`src/rtl/display_mux_4dig.sv`:
```
// -----------------------------------------------------------------------------
// display_mux_4dig
//   Four-digit, time-multiplexed, common-anode seven-segment display driver.
//   Each i_tick advances to the next digit, decodes its hex nibble and, after
//   BLANK clock cycles with every anode off (ghosting suppression), enables
//   that digit's anode. Display data is captured into a shadow register once
//   per frame (at digit 0) so a frame never mixes old and new values.
//
// Parameters
//   BLANK    : cycles all anodes stay off after each tick (0..255)
//
// Ports
//   i_clk    : system clock
//   i_reset  : asynchronous reset, active-low
//   i_tick   : one-cycle digit-advance strobe
//   i_data   : four hex nibbles, [3:0] = digit 0 (rightmost)
//   i_dp     : decimal point enables, bit n = digit n, active-high
//   i_lzb    : leading-zero blanking enable
//   o_an     : anode enables, active-low, bit n = digit n
//   o_seg    : segments {g,f,e,d,c,b,a}, active-low
//   o_dp     : decimal point segment, active-low
//   o_frame  : one-cycle pulse on each shadow reload (start of frame)
// -----------------------------------------------------------------------------
module display_mux_4dig #(
  parameter int BLANK = 4
) (
  input  logic        i_clk,
  input  logic        i_reset,
  input  logic        i_tick,
  input  logic [15:0] i_data,
  input  logic [3:0]  i_dp,
  input  logic        i_lzb,
  output logic [3:0]  o_an,
  output logic [6:0]  o_seg,
  output logic        o_dp,
  output logic        o_frame
);

  localparam logic [1:0] S_IDLE  = 2'd0;
  localparam logic [1:0] S_BLANK = 2'd1;
  localparam logic [1:0] S_ON    = 2'd2;

  localparam logic [7:0] BLANK_CNT = 8'(BLANK);

  // Hex to active-low segment pattern {g,f,e,d,c,b,a}.
  function automatic logic [6:0] hex_to_seg(input logic [3:0] nib);
    case (nib)
      4'h0:    hex_to_seg = 7'b1000000;
      4'h1:    hex_to_seg = 7'b1111001;
      4'h2:    hex_to_seg = 7'b0100100;
      4'h3:    hex_to_seg = 7'b0110000;
      4'h4:    hex_to_seg = 7'b0011001;
      4'h5:    hex_to_seg = 7'b0010010;
      4'h6:    hex_to_seg = 7'b0000010;
      4'h7:    hex_to_seg = 7'b1111000;
      4'h8:    hex_to_seg = 7'b0000000;
      4'h9:    hex_to_seg = 7'b0010000;
      4'hA:    hex_to_seg = 7'b0001000;
      4'hB:    hex_to_seg = 7'b0000011;
      4'hC:    hex_to_seg = 7'b1000110;
      4'hD:    hex_to_seg = 7'b0100001;
      4'hE:    hex_to_seg = 7'b0000110;
      default: hex_to_seg = 7'b0001110;
    endcase
  endfunction

  // State and shadow registers
  logic [1:0]  state_q,   state_d;
  logic [1:0]  idx_q,     idx_d;
  logic        started_q, started_d;
  logic [7:0]  cnt_q,     cnt_d;
  logic [15:0] data_q,    data_d;
  logic [3:0]  dp_sh_q,   dp_sh_d;
  logic        lzb_q,     lzb_d;
  logic [3:0]  an_q,      an_d;
  logic [6:0]  seg_q,     seg_d;
  logic        dp_q,      dp_d;
  logic        frame_q,   frame_d;

  // Decode helpers
  logic        frame_start;
  logic [1:0]  new_idx;
  logic [3:0]  lz;       // lz[n]: digit n and all more-significant nibbles are zero
  logic [3:0]  nib;
  logic        blank_dig;
  logic        dp_bit;

  always_comb begin
    // NOTE: every signal written here gets a default first, so no path can
    // leave one unassigned and infer a latch.
    frame_start = i_tick && (!started_q || (idx_q == 2'd3));
    new_idx     = frame_start ? 2'd0 : idx_q + 2'd1;

    lz[3] = (data_q[15:12] == 4'h0);
    lz[2] = lz[3] && (data_q[11:8] == 4'h0);
    lz[1] = lz[2] && (data_q[7:4]  == 4'h0);
    lz[0] = 1'b0;   // digit 0 is never blanked

    // The frame-start edge decodes digit 0 straight from the input, since the
    // shadow only receives that value on this same edge.
    if (frame_start) begin
      nib       = i_data[3:0];
      blank_dig = 1'b0;
      dp_bit    = i_dp[0];
    end else begin
      nib       = data_q[{new_idx, 2'b00} +: 4];
      blank_dig = lzb_q && lz[new_idx];
      dp_bit    = dp_sh_q[new_idx];
    end

    state_d   = state_q;
    idx_d     = idx_q;
    started_d = started_q;
    cnt_d     = cnt_q;
    data_d    = data_q;
    dp_sh_d   = dp_sh_q;
    lzb_d     = lzb_q;
    an_d      = an_q;
    seg_d     = seg_q;
    dp_d      = dp_q;
    frame_d   = 1'b0;

    if (i_tick) begin
      // A tick is honoured in every state, including mid-blank.
      idx_d   = new_idx;
      seg_d   = blank_dig ? 7'b1111111 : hex_to_seg(nib);
      dp_d    = ~dp_bit;
      frame_d = frame_start;
      if (frame_start) begin
        data_d    = i_data;
        dp_sh_d   = i_dp;
        lzb_d     = i_lzb;
        started_d = 1'b1;
      end
      if (BLANK == 0) begin
        an_d    = ~(4'b0001 << new_idx);
        cnt_d   = 8'd0;
        state_d = S_ON;
      end else begin
        an_d    = 4'b1111;
        cnt_d   = BLANK_CNT;
        state_d = S_BLANK;
      end
    end else if (state_q == S_BLANK) begin
      cnt_d = cnt_q - 8'd1;
      // Counter reaching 1 here means this edge is BLANK cycles after the tick.
      if (cnt_q == 8'd1) begin
        an_d    = ~(4'b0001 << idx_q);
        state_d = S_ON;
      end
    end
  end

  // NOTE: sequential state uses non-blocking assignments so every register
  // samples pre-edge values regardless of statement order.
  always_ff @(posedge i_clk or negedge i_reset) begin
    if (!i_reset) begin
      // NOTE: the shadow is an ordinary register bank, not a RAM, so it is
      // reset along with the control state.
      state_q   <= S_IDLE;
      idx_q     <= 2'd0;
      started_q <= 1'b0;
      cnt_q     <= 8'd0;
      data_q    <= 16'h0000;
      dp_sh_q   <= 4'h0;
      lzb_q     <= 1'b0;
      an_q      <= 4'b1111;
      seg_q     <= 7'b1111111;
      dp_q      <= 1'b1;
      frame_q   <= 1'b0;
    end else begin
      state_q   <= state_d;
      idx_q     <= idx_d;
      started_q <= started_d;
      cnt_q     <= cnt_d;
      data_q    <= data_d;
      dp_sh_q   <= dp_sh_d;
      lzb_q     <= lzb_d;
      an_q      <= an_d;
      seg_q     <= seg_d;
      dp_q      <= dp_d;
      frame_q   <= frame_d;
    end
  end

  assign o_an    = an_q;
  assign o_seg   = seg_q;
  assign o_dp    = dp_q;
  assign o_frame = frame_q;

endmodule

```
`config.mk`:
```
export PLATFORM = asap7
export DESIGN_NAME = display_mux_4dig
export DESIGN_NICKNAME = d
export VERILOG_FILES = /design/src/rtl/display_mux_4dig.sv
export SDC_FILE = /design/constraint.sdc
export NUM_CORES = 1
export LEC_CHECK = 0
export ABC_AREA = 0
export BUFFER_PORTS_ARGS = -buffer_cell BUFx2_ASAP7_75t_R
export CAP_MARGIN = 25
export CORE_ASPECT_RATIO = 1.1
export CORE_MARGIN = 1
export CORE_UTILIZATION = 40
export CORNER = WC
export DETAILED_ROUTE_END_ITERATION = 10
export PLACE_DENSITY = 0.56
export REMOVE_ABC_BUFFERS = 1
export SLEW_MARGIN = 25
export SYNTH_ARGS = -nofsm -noshare
export SYNTH_HDL_FRONTEND = slang
export SYNTH_SLANG_ARGS = --single-unit
```
`constraint.sdc`:
```
# times in ps, capacitances in fF
create_clock -name i_clk -period 820 [get_ports i_clk]
set_input_delay 41 -clock i_clk [delete_from_list [all_inputs] [get_ports i_clk]]
set_output_delay 41 -clock i_clk [all_outputs]
set_load 0.5 [all_outputs]
```
# == Word level (Yosys, flattened, before mapping) ==
# Memories as Yosys holds them, arrays and structs flattened.
# Cells that the tools add are included.
# totals
ff_bits,47
romBits,112
inputBits,24
out_inout_bits,13
elab_cells,53
n_memories,1
# op_classes
addsub,2
order_cmp,1
n_eq_ne,3
shift,2
mux,18
bitwise,2
reduce_logical,13
# mem_list
memory,depth,width,read_ports,rd_clocked_by_memory_dff,wr,line,text
(no name shown),16,7,1,0,0,47,case (nib)
# ops
op,count
$mux 4,4
$mux 8,2
$shiftx 16x5->4,1
$logic_not 4->1,3
$eq 8x1->1 const B,1
$mux 2,4
$sub 8x1->8 const B,1
$mux 7,1
$mux 1,5
$bmux 1 s2,2
$logic_and 1x1->1,4
$not 4->4,1
$reduce_and 2->1,2
$reduce_bool 2->1,2
$shl 1x2->4 const A,1
$lt 2x3->1 const B,1
$add 2x1->2 const B,1
$eq 2x1->1 const B,1
$eq 2x2->1 const B,1
$logic_not 1->1,1
$logic_or 1x1->1,1
$not 1->1,1

# == Depth between registers and ports, before layout ==
# Gate-level depths: netlist of run 1.
# depth
word_depth,9
depth_mapped,9
depth_no_buf,8

# == Worst setup path after synthesis of run 1 ==
# OpenSTA, ideal clock, no wires.
# synth_timing
path_type,register to register
startpoint,register idx_q[0]
endpoint,register seg_q[1] (netlist: o_seg[1])
setup_ps,34.6
arrival_time_ps,464.0
required_time_ps,785.4
slack_ps,321.3
stages_incl_launch_ff,10
n_path_buf,2
synth_period_minus_slack_ps,498.7
cell_sequence,DFFASRHQNx1 BUFx6f AND2x4 AO21x1 AO221x1 OAI22x1 BUFx6f AND3x1 OA21x2 OA31x2
# synth_via
elab_chain_cells,9
word_cells_on_any_way,13
cone_classes,add/sub (1); eq/ne (1); shift (1); mux (6); reduce/logical (3); memory (1)
# synth_rtl
element,line,text
from (decl),69,"logic [1:0] idx_q, idx_d;"
from (signal assigned),173,idx_q <= idx_d;
branches (longest 8 deep; another with $mem_v2 16x7),--,
$mux 7 (*),126,seg_d = blank_dig ? 7'b1111111 : hex_to_seg(nib);
to (signal assigned),180,seg_q <= seg_d;
to (decl),76,"logic [6:0] seg_q, seg_d;"
# Mark *: on every way between the ends. The select of a mux whose other input is x is not followed.
# A chain may end at the register's enable or synchronous reset.

# == Worst setup path in the final report of run 1 ==
# layout_timing
startpoint,register idx_q[0]
endpoint,register seg_q[0] (netlist: o_seg[0])
# Same word-level chain as after synthesis.

==> impl_metrics.env, run 1 <==
export IMPL_r2r_slack_ps=126
export IMPL_worst_path_buf_inv=1
export IMPL_multi_input_area_um2=17.3
export IMPL_timing_hold_ws_ps=2.27
export IMPL_grt_usage=0.0660
export IMPL_clock_root_buffer="BUFx2"
export IMPL_crit_slowest_cell="DFFASRHQNx1"
export IMPL_wl_m3_um=358
export IMPL_outcome="completed"
export IMPL_worstMarginPinSlew_ps=208
export IMPL_fp_dieH_um=12.2
export IMPL_hold_buffers=31
export IMPL_fin_crit_ps=694
export IMPL_syn_area_um2=37.8
export IMPL_ir_worst_vdd_mv=1.20
export IMPL_cts_sinks=47
export IMPL_setup_tns_ps=0
export IMPL_dp_hpwl_um=508
export IMPL_tritoncts_num_buffers=5
export IMPL_hold_viol_final=0
export IMPL_ios=37
export IMPL_required_ps=879
export IMPL_routed_via_count=2715
export IMPL_core_um2=92.2
export IMPL_rsz0062_at_grt="false"
export IMPL_start_util=0.410
export IMPL_nFillCells=524
export IMPL_maxSlewViolCount=0
export IMPL_vias_per_cell=6.05
export IMPL_gp_congestion=0.508
export IMPL_area_growth_pct=23.8
export IMPL_clock_latency_ps=84
export IMPL_leakagePower_nw=416
export IMPL_p_per_area_nw_per_um2=5560
export IMPL_grt_pass1_wl_mm=1.18
export IMPL_cp_arrival_ps=754
export IMPL_seq_area_frac_synth=0.471
export IMPL_crit_type="flop to flop"
export IMPL_crit_family="compound AO/OA/AOI/OAI gates"
export IMPL_m2_length_um=285
export IMPL_rows=37
export IMPL_m4_length_um=46
export IMPL_fmax_mhz=1440
export IMPL_grt_max_degree=27
export IMPL_post_cts_resized=0
export IMPL_cp_start_kind="flop"
export IMPL_antenna_left=0
export IMPL_dieWidth_um=11.3
export IMPL_wirelength_um=713
export IMPL_cts_max_level=2
export IMPL_numPortBuffers=36
export IMPL_dieArea_um2=137
export IMPL_cts_max_path_buffers=2
export IMPL_firstDrtPassIters=4
export IMPL_post_dp_cell_area_um2=43.5
export IMPL_seq_area_um2=17.8
export IMPL_avgRoutedWirePerCell_um=1.59
export IMPL_fin_crit_sh=0.846
export IMPL_stdcell_area_um2=46.8
export IMPL_hold_path_class="input port to async pin"
export IMPL_ys_ff_latch=47
export IMPL_relSlewSlack=0.351
export IMPL_drtIter0Drc=60
export IMPL_synth_avg_cell_area_um2=0.144
export IMPL_synth_cells=262
export IMPL_diodes=0
export IMPL_setup_viol=0
export IMPL_critPathMaxStageDelay_ps=171
export IMPL_endpoint_kind="flop"
export IMPL_fin_skew_ps=8.62
export IMPL_postCtsSetupBuffers=0
export IMPL_power_mw=0.260
export IMPL_first_global_vias=2604
export IMPL_dr_max_layer_used="M5"
export IMPL_drive_above_1_share=0.349
export IMPL_cap_violations=0
export IMPL_path_cells="NOR2x2, OAI21x1, INVx2, AO221x1, OAI22x1, AND2x2, AND4x1, AO221x2"
export IMPL_grt_ovfl_total=0
export IMPL_path_max_fanout=15
export IMPL_synth_distinct_cells=33
export IMPL_yosysWarnings=1
export IMPL_num_nets_final=398
export IMPL_drc_errors=0
export IMPL_cts_tree="done"
export IMPL_clkTransAtPathRegs_ps=66
synthesized netlist by cell type (all sizes together):
master | number | area share
XNOR2 | 5 | 0.021
AOI21 | 3 | 0.0093
AOI211 | 1 | 0.0046
AND5 | 2 | 0.0062
XOR2 | 1 | 0.0042
OA22 | 2 | 0.0077
INV | 31 | 0.036
AO221 | 10 | 0.039
AOI22 | 1 | 0.0039
DFFASRHQN | 47 | 0.47
OA31 | 1 | 0.0058
OR5 | 1 | 0.0031
OA21 | 10 | 0.027
BUF | 13 | 0.033
NAND2 | 12 | 0.028
AND4 | 8 | 0.022
OAI22 | 2 | 0.0077
AO22 | 2 | 0.0069
AND2 | 24 | 0.057
OAI21 | 5 | 0.015
NOR2 | 20 | 0.049
AND3 | 10 | 0.023
OR2 | 3 | 0.0069
TIEHI | 1 | 0.0012
AO21 | 36 | 0.083
MAJ | 1 | 0.0035
OR3 | 9 | 0.021
AO32 | 1 | 0.0031
metal layers:
layer	track usage	vias to the layer above
M6	0	0
M4	0.0202	23
M7	0	-
M5	0.0184	0
M1	-	1067
M3	0.136	116
M2	0.148	1509
sequential cells by signal, indices dropped and copies added, names as in the netlist:
signal     flops
cnt_q          8
data_q        16
dp_sh_q        4
idx_q          2
lzb_q          1
o_an           4
o_dp           1
o_frame        1
o_seg          7
started_q      1
state_q        2
worst min-delay path, cell delays in order:
cell   delay (ps)
BUFx2          19
BUFx2          23
BUFx2          49
logic make-up (layout without fill, tap and decap cells):
group           Yosys count  after routing  synth area share
simple gates             89             89             0.216
compound gates           74             74             0.214
flops                    47             47             0.471
buf+inv                  44            111            0.0690
xor+xnor                  6              6            0.0255
fa+ha+maj                 1              1           0.00347
other cells               1             47           0.00116
layout make-up:
cell class                      count  share of cell area
Tap cell                           74              0.0461
Clock inverter                      1             0.00187
Sequential cell                    47               0.381
Tie cell                           47              0.0439
Inverter                           31              0.0293
Clock buffer                        7              0.0153
Multi-Input combinational cell    170               0.371
Timing Repair Buffer               72               0.112
path summary, 6_finish.rpt:
check | cells past startpoint | from | end
setup reg to reg | 8 | idx_q[0]$_DFFE_PN0P_ | o_seg[0]$_DFFE_PN1P_
max in group asynchronous | 4 | i_reset | o_an[2]$_DFFE_PN1P_
hold reg to reg | 1 | data_q[2]$_DFFE_PN0P_ | data_q[2]$_DFFE_PN0P_
setup / recovery | 8 | idx_q[0]$_DFFE_PN0P_ | o_seg[0]$_DFFE_PN1P_
min in group i_clk | 3 | i_data[3] | data_q[3]$_DFFE_PN0P_
hold / removal | 3 | i_reset | o_seg[3]$_DFFE_PN1P_
where the power goes:
group	switching, mW	internal (mW)	total, mW	leakage (nW)
Clock	0.0172	0.0119	0.0291	12.7
Sequential	0.0169	0.0814	0.0983	112
Combinational	0.0592	0.0732	0.133	291
Total	0.0932	0.166	0.260	416
per-stage QoR:
| step | worst slack [ps] | instances | utilization |
|---|---|---|---|
| after global placement | 148 | 407 | 0.472 |
| final | 126 | 449 | 0.507 |
| after detailed placement | 142 | 407 | 0.472 |
| after global routing | 102 | 449 | 0.507 |
| after floorplan | 140 | 295 | - |
| after CTS | 132 | 446 | 0.505 |
layout by cell type, fill, tap and decap left out, types with 3 or more instances in the layout:
master / instances
AND2x2: 23
AND3x1: 10
AND4x1: 8
AO21x1: 36
AO221x1: 9
AOI21x1: 3
BUFx2: 77
DFFASRHQNx1: 47
INVx1: 30
NAND2x1: 12
NOR2x1: 18
OA21x2: 10
OAI21x1: 5
OR2x2: 3
OR3x1: 9
TIEHIx1: 47
XNOR2x2: 5
No activity file was read; power rests on OpenSTA's default activity.
==> inputs of run 2 (changes only) <==
--- a/config.mk
+++ b/config.mk
@@ -13,7 +13,7 @@
 export CORE_UTILIZATION = 40
 export CORNER = WC
 export DETAILED_ROUTE_END_ITERATION = 10
-export PLACE_DENSITY = 0.56
+export PLACE_DENSITY = 0.59
 export REMOVE_ABC_BUFFERS = 1
 export SLEW_MARGIN = 25
 export SYNTH_ARGS = -nofsm -noshare
==> constraint.sdc (replaced) <==
# times in ps, capacitances in fF
create_clock -name i_clk -period 590 [get_ports i_clk]
set_input_delay 29.5 -clock i_clk [delete_from_list [all_inputs] [get_ports i_clk]]
set_output_delay 29.5 -clock i_clk [all_outputs]
set_load 0.5 [all_outputs]
==> impl_metrics.env, run 2 (same netlist as run 1, synthesis figures left out) <==
export IMPL_largest_reg_flops=16
export IMPL_dp_hpwl_um=503
export IMPL_wirelength_um=715
export IMPL_start_util=0.410
export IMPL_leakagePower_nw=426
export IMPL_fin_crit_ps=559
export IMPL_cts_tree="done"
export IMPL_avgRoutedWirePerCell_um=1.55
export IMPL_postCtsSetupBuffers=0
export IMPL_cp_arrival_ps=641
export IMPL_r2r_slack_ps=31
export IMPL_diodes=0
export IMPL_maxSlewViolCount=0
export IMPL_cts_max_path_buffers=2
export IMPL_rsz0062_at_grt="false"
export IMPL_clock_latency_ps=84
export IMPL_dieArea_um2=137
export IMPL_layout_cells_most_common="BUFx2"
export IMPL_core_um2=92.2
export IMPL_required_ps=672
export IMPL_power_internal_mw=0.231
export IMPL_power_frac_comb=0.526
export IMPL_drtIter0Drc=62
export IMPL_num_nets_final=409
export IMPL_routed_via_count=2764
export IMPL_ios=37
export IMPL_fin_skew_ps=9.40
export IMPL_fp_dieH_um=12.2
export IMPL_hold_path_class="input port to flop"
export IMPL_cp_startpoint="idx_q[0]$_DFFE_PN0P_"
export IMPL_path_max_fanout=14
export IMPL_antenna_left=0
export IMPL_grt_max_degree=23
export IMPL_crit_type="flop to flop"
export IMPL_drive_above_1_share=0.368
export IMPL_clock_root_buffer="BUFx2"
export IMPL_tritoncts_num_buffers=5
export IMPL_cts_max_level=2
export IMPL_final_cell_mix="BUFx2 (88), DFFASRHQNx1 (47), TIEHIx1 (47)"
export IMPL_final_cells=460
export IMPL_seq_area_um2=17.8
export IMPL_grt_ovfl_total=0
export IMPL_firstDrtPassIters=4
export IMPL_p_sw_frac=0.360
export IMPL_relSlewSlack=0.422
export IMPL_ir_worst_vdd_mv=1.95
export IMPL_r2r_cells=7
export IMPL_drc_errors=0
export IMPL_vias_per_cell=6.01
export IMPL_rows=37
export IMPL_endpoint_kind="flop"
export IMPL_dieWidth_um=11.3
export IMPL_numPortBuffers=36
export IMPL_p_switching_mw=0.130
export IMPL_top_register="data_q"
export IMPL_setup_viol=0
export IMPL_multi_input_area_um2=17.3
export IMPL_outcome="completed"
export IMPL_first_global_vias=2633
export IMPL_clkTransAtPathRegs_ps=67
export IMPL_post_dp_cell_area_um2=44.0
export IMPL_fin_crit_sh=0.947
export IMPL_nFillCells=505
export IMPL_gp_congestion=0.505
export IMPL_regToRegEndpoint="o_seg[3]$_DFFE_PN1P_"
export IMPL_area_growth_pct=25.7
export IMPL_grt_usage=0.0653
export IMPL_stdcell_area_um2=47.5
export IMPL_dp_cells=414
export IMPL_cts_sinks=47
export IMPL_cp_endpoint="o_seg[3]$_DFFE_PN1P_"
export IMPL_cap_violations=0
export IMPL_seqPwrFrac=0.371
export IMPL_r2r_start="idx_q[0]$_DFFE_PN0P_"
export IMPL_worstMarginPinSlew_ps=185
export IMPL_p_clk_frac=0.103
export IMPL_hold_viol_final=0
export IMPL_grt_pass1_wl_mm=1.17
export IMPL_fmax_mhz=1790
export IMPL_cp_start_kind="flop"
export IMPL_p_per_area_nw_per_um2=7610
## run 2: changes by cell type in the layout (fill, tap and decap cells not counted), sizes merged
| cell | change |
|---|---|
| BUF | +11 |
## run 2: layout make-up
class | instances | area share
clock inverters | 1 | 0.00215
flip-flops and latches | 47 | 0.375
tie cells | 47 | 0.0433
well taps | 74 | 0.0454
inverters | 31 | 0.0288
repair buffers | 83 | 0.128
multi-input cells | 170 | 0.365
clock buffers | 7 | 0.0129
## run 2: layer usage
layer | track usage | wire (um)
M2 | 0.135 | 276
M3 | 0.141 | 374
M4 | 0.0232 | 43
M5 | 0.0181 | 21
M6 | 0 | 0
M7 | 0 | 0
## run 2: repair_timing
item | CTS | global route
gates resized for setup | 0 | 0
hold buffers | 38 | 0
hold endpoints to repair | 52 | 0
## run 2: how the worst min path moves through the flow
| stage | startpoint | to | slack [ps] | cells past startpoint |
|---|---|---|---|---|
| final | i_data[2] | data_q[2]$_DFFE_PN0P_ | 7 | 4 |
| after global routing | i_data[9] | data_q[9]$_DFFE_PN0P_ | 4 | 4 |
| after CTS | i_data[2] | data_q[2]$_DFFE_PN0P_ | 6 | 4 |
| after detailed placement | i_lzb | lzb_q$_DFFE_PN0P_ | 66 | 2 |
| after global placement | i_dp[3] | dp_sh_q[3]$_DFFE_PN0P_ | 66 | 2 |
| after floorplan | i_reset | o_an[0]$_DFFE_PN1P_ | -13 | 0 |
## run 2: stage by stage
step	utilization	TNS, ps	hold WS [ps]	setup slack [ps]	total power, mW
2_1_floorplan	-	-553	-13.3	-90.3	0.290
3_3_place_gp	0.477	0	65.5	52.0	0.322
3_5_place_dp	0.477	0	66.0	44.7	0.323
4_1_cts	0.515	0	6.17	34.3	0.363
5_1_grt	0.515	0	4.16	14.4	0.376
6_report	0.515	0	7.34	31.3	0.362
## run 2: worst max-delay path, cell delays in order (launching register included)
cell and delay, ps:
DFFASRHQNx1 140, INVx1 64, AND2x2 54, AO221x1 48
OAI22x1 84, XNOR2x2 82, AO221x1 43, OA22x2 40
## run 2: power by group through the flow
stage | Sequential [mW] | Clock, mW | Combinational (mW)
detailed placement | 0.136 | 0 | 0.187
global placement | 0.137 | 0 | 0.185
finish | 0.134 | 0.0373 | 0.190
CTS | 0.134 | 0.0384 | 0.190
global route | 0.136 | 0.0405 | 0.200
floorplan | 0.135 | 0 | 0.155
==> inputs of run 3 (changes only) <==
==> constraint.sdc (replaced) <==
# times in ps, capacitances in fF
create_clock -name i_clk -period 590 [get_ports i_clk]
set_input_delay 118 -clock i_clk [delete_from_list [all_inputs] [get_ports i_clk]]
set_output_delay 118 -clock i_clk [all_outputs]
set_load 0.5 [all_outputs]
==> impl_metrics.env, run 3 (same netlist as run 1, synthesis figures left out) <==
export IMPL_m2_length_um=273
export IMPL_postCtsSetupBuffers=0
export IMPL_p_per_area_nw_per_um2=7800
export IMPL_numPortBuffers=36
export IMPL_drc_errors=0
export IMPL_grt_pass1_wl_mm=1.15
export IMPL_drtIter0Drc=44
export IMPL_drive_above_1_share=0.307
export IMPL_clock_root_buffer="BUFx2"
export IMPL_required_ps=672
export IMPL_wl_m3_um=331
export IMPL_ios=37
export IMPL_gp_congestion=0.508
export IMPL_grt_ovfl_total=0
export IMPL_crit_type="flop to flop"
export IMPL_ir_worst_vdd_mv=1.86
export IMPL_hold_path_class="input port to async pin"
export IMPL_m4_length_um=49
export IMPL_fp_dieH_um=12.2
export IMPL_cts_max_level=2
export IMPL_firstDrtPassIters=2
export IMPL_avgRoutedWirePerCell_um=1.59
export IMPL_fin_crit_sh=0.954
export IMPL_wirelength_um=677
export IMPL_dr_max_layer_used="M5"
export IMPL_rows=37
export IMPL_clkTransAtPathRegs_ps=61
export IMPL_grt_usage=0.0640
export IMPL_nFillCells=536
export IMPL_post_cts_resized=0
export IMPL_relSlewSlack=0.473
export IMPL_diodes=0
export IMPL_start_util=0.410
export IMPL_hold_buffers=0
export IMPL_cts_tree="done"
export IMPL_area_growth_pct=19.5
export IMPL_cp_start_kind="flop"
export IMPL_clock_latency_ps=85
export IMPL_cts_max_path_buffers=2
export IMPL_vias_per_cell=6.06
export IMPL_top_register="data_q"
export IMPL_antenna_left=0
export IMPL_dp_hpwl_um=525
export IMPL_outcome="completed"
export IMPL_core_um2=92.2
export IMPL_setup_tns_ps=0
export IMPL_hold_viol_final=0
export IMPL_final_cell_mix="BUFx2 (53), DFFASRHQNx1 (47), TIEHIx1 (47)"
export IMPL_grt_max_degree=20
export IMPL_cp_arrival_ps=645
export IMPL_cts_sinks=47
export IMPL_dp_cells=419
export IMPL_first_global_vias=2517
export IMPL_rsz0062_at_grt="false"
export IMPL_fin_crit_ps=563
export IMPL_num_nets_final=376
export IMPL_leakagePower_nw=399
export IMPL_cap_violations=0
export IMPL_largest_reg_flops=16
export IMPL_setup_viol=0
export IMPL_worstMarginPinSlew_ps=168
export IMPL_routed_via_count=2583
export IMPL_path_max_fanout=13
export IMPL_maxSlewViolCount=0
export IMPL_dieWidth_um=11.3
export IMPL_fmax_mhz=1780
export IMPL_layout_cells_most_common="BUFx2"
export IMPL_tritoncts_num_buffers=5
export IMPL_final_cells=426
export IMPL_endpoint_kind="flop"
export IMPL_dieArea_um2=137
export IMPL_fin_skew_ps=8.87
run 3: changes by cell type in the layout (fill, tap and decap cells not counted), sizes merged:
cell | previous run | this run
BUF | 90 | 56
run 3: critical path, cell delays in order (launching register included):
cell         delay, ps
DFFASRHQNx1        144
INVx1               65
AND2x2              54
AO221x1             48
OAI22x1             84
XNOR2x2             81
AO221x1             43
OA22x2              40
run 3: final cells by class:
class / count / area, um^2 / area share
flip-flops and latches: 47 / 17.8 / 0.394
repair buffers: 50 / 3.92 / 0.0868
clock buffers: 6 / 0.437 / 0.00968
clock inverters: 1 / 0.0729 / 0.00161
tie cells: 47 / 2.06 / 0.0455
inverters: 31 / 1.37 / 0.0303
well taps: 74 / 2.16 / 0.0478
multi-input cells: 170 / 17.3 / 0.384
run 3: path summary, 6_finish.rpt:
kind / start / slack [ps] / cells past startpoint / endpoint
min in group i_clk: i_data[6] / 51 / 2 / data_q[6]$_DFFE_PN0P_
max: idx_q[0]$_DFFE_PN0P_ / 27 / 7 / o_seg[3]$_DFFE_PN1P_
max reg2reg: idx_q[0]$_DFFE_PN0P_ / 27 / 7 / o_seg[3]$_DFFE_PN1P_
min reg2reg: data_q[2]$_DFFE_PN0P_ / 83 / 1 / data_q[2]$_DFFE_PN0P_
max in group asynchronous: i_reset / 429 / 3 / o_dp$_DFFE_PN1P_
min: i_reset / 23 / 1 / o_seg[5]$_DFFE_PN1P_
run 3: layer usage:
layer  vias up  global-route usage
M1        1022                   -
M2        1442               0.143
M3          95               0.128
M4          24              0.0232
M5           0              0.0202
M6           0                   0
M7           -                   0
run 3: power breakdown:
group | leakage (nW) | internal [mW] | switching, mW
sequential | 112 | 0.113 | 0.0210
combinational | 280 | 0.103 | 0.0840
clock | 6.72 | 0.00871 | 0.0224
run 3: through the flow:
| step | utilization | area [um^2] | hold slack, ps | power (mW) | setup WS, ps |
|---|---|---|---|---|---|
| finish | 0.490 | 45.2 | 23.2 | 0.352 | 27.3 |
| global route | 0.490 | 45.2 | 14.3 | 0.368 | 11.3 |
| CTS | 0.490 | 45.2 | 19.6 | 0.354 | 31.8 |
| detailed placement | 0.484 | 44.7 | 84.0 | 0.324 | 39.0 |
| global placement | 0.480 | 44.3 | 83.2 | 0.322 | 40.5 |
| floorplan | - | 38.6 | 75.2 | 0.290 | -90.3 |
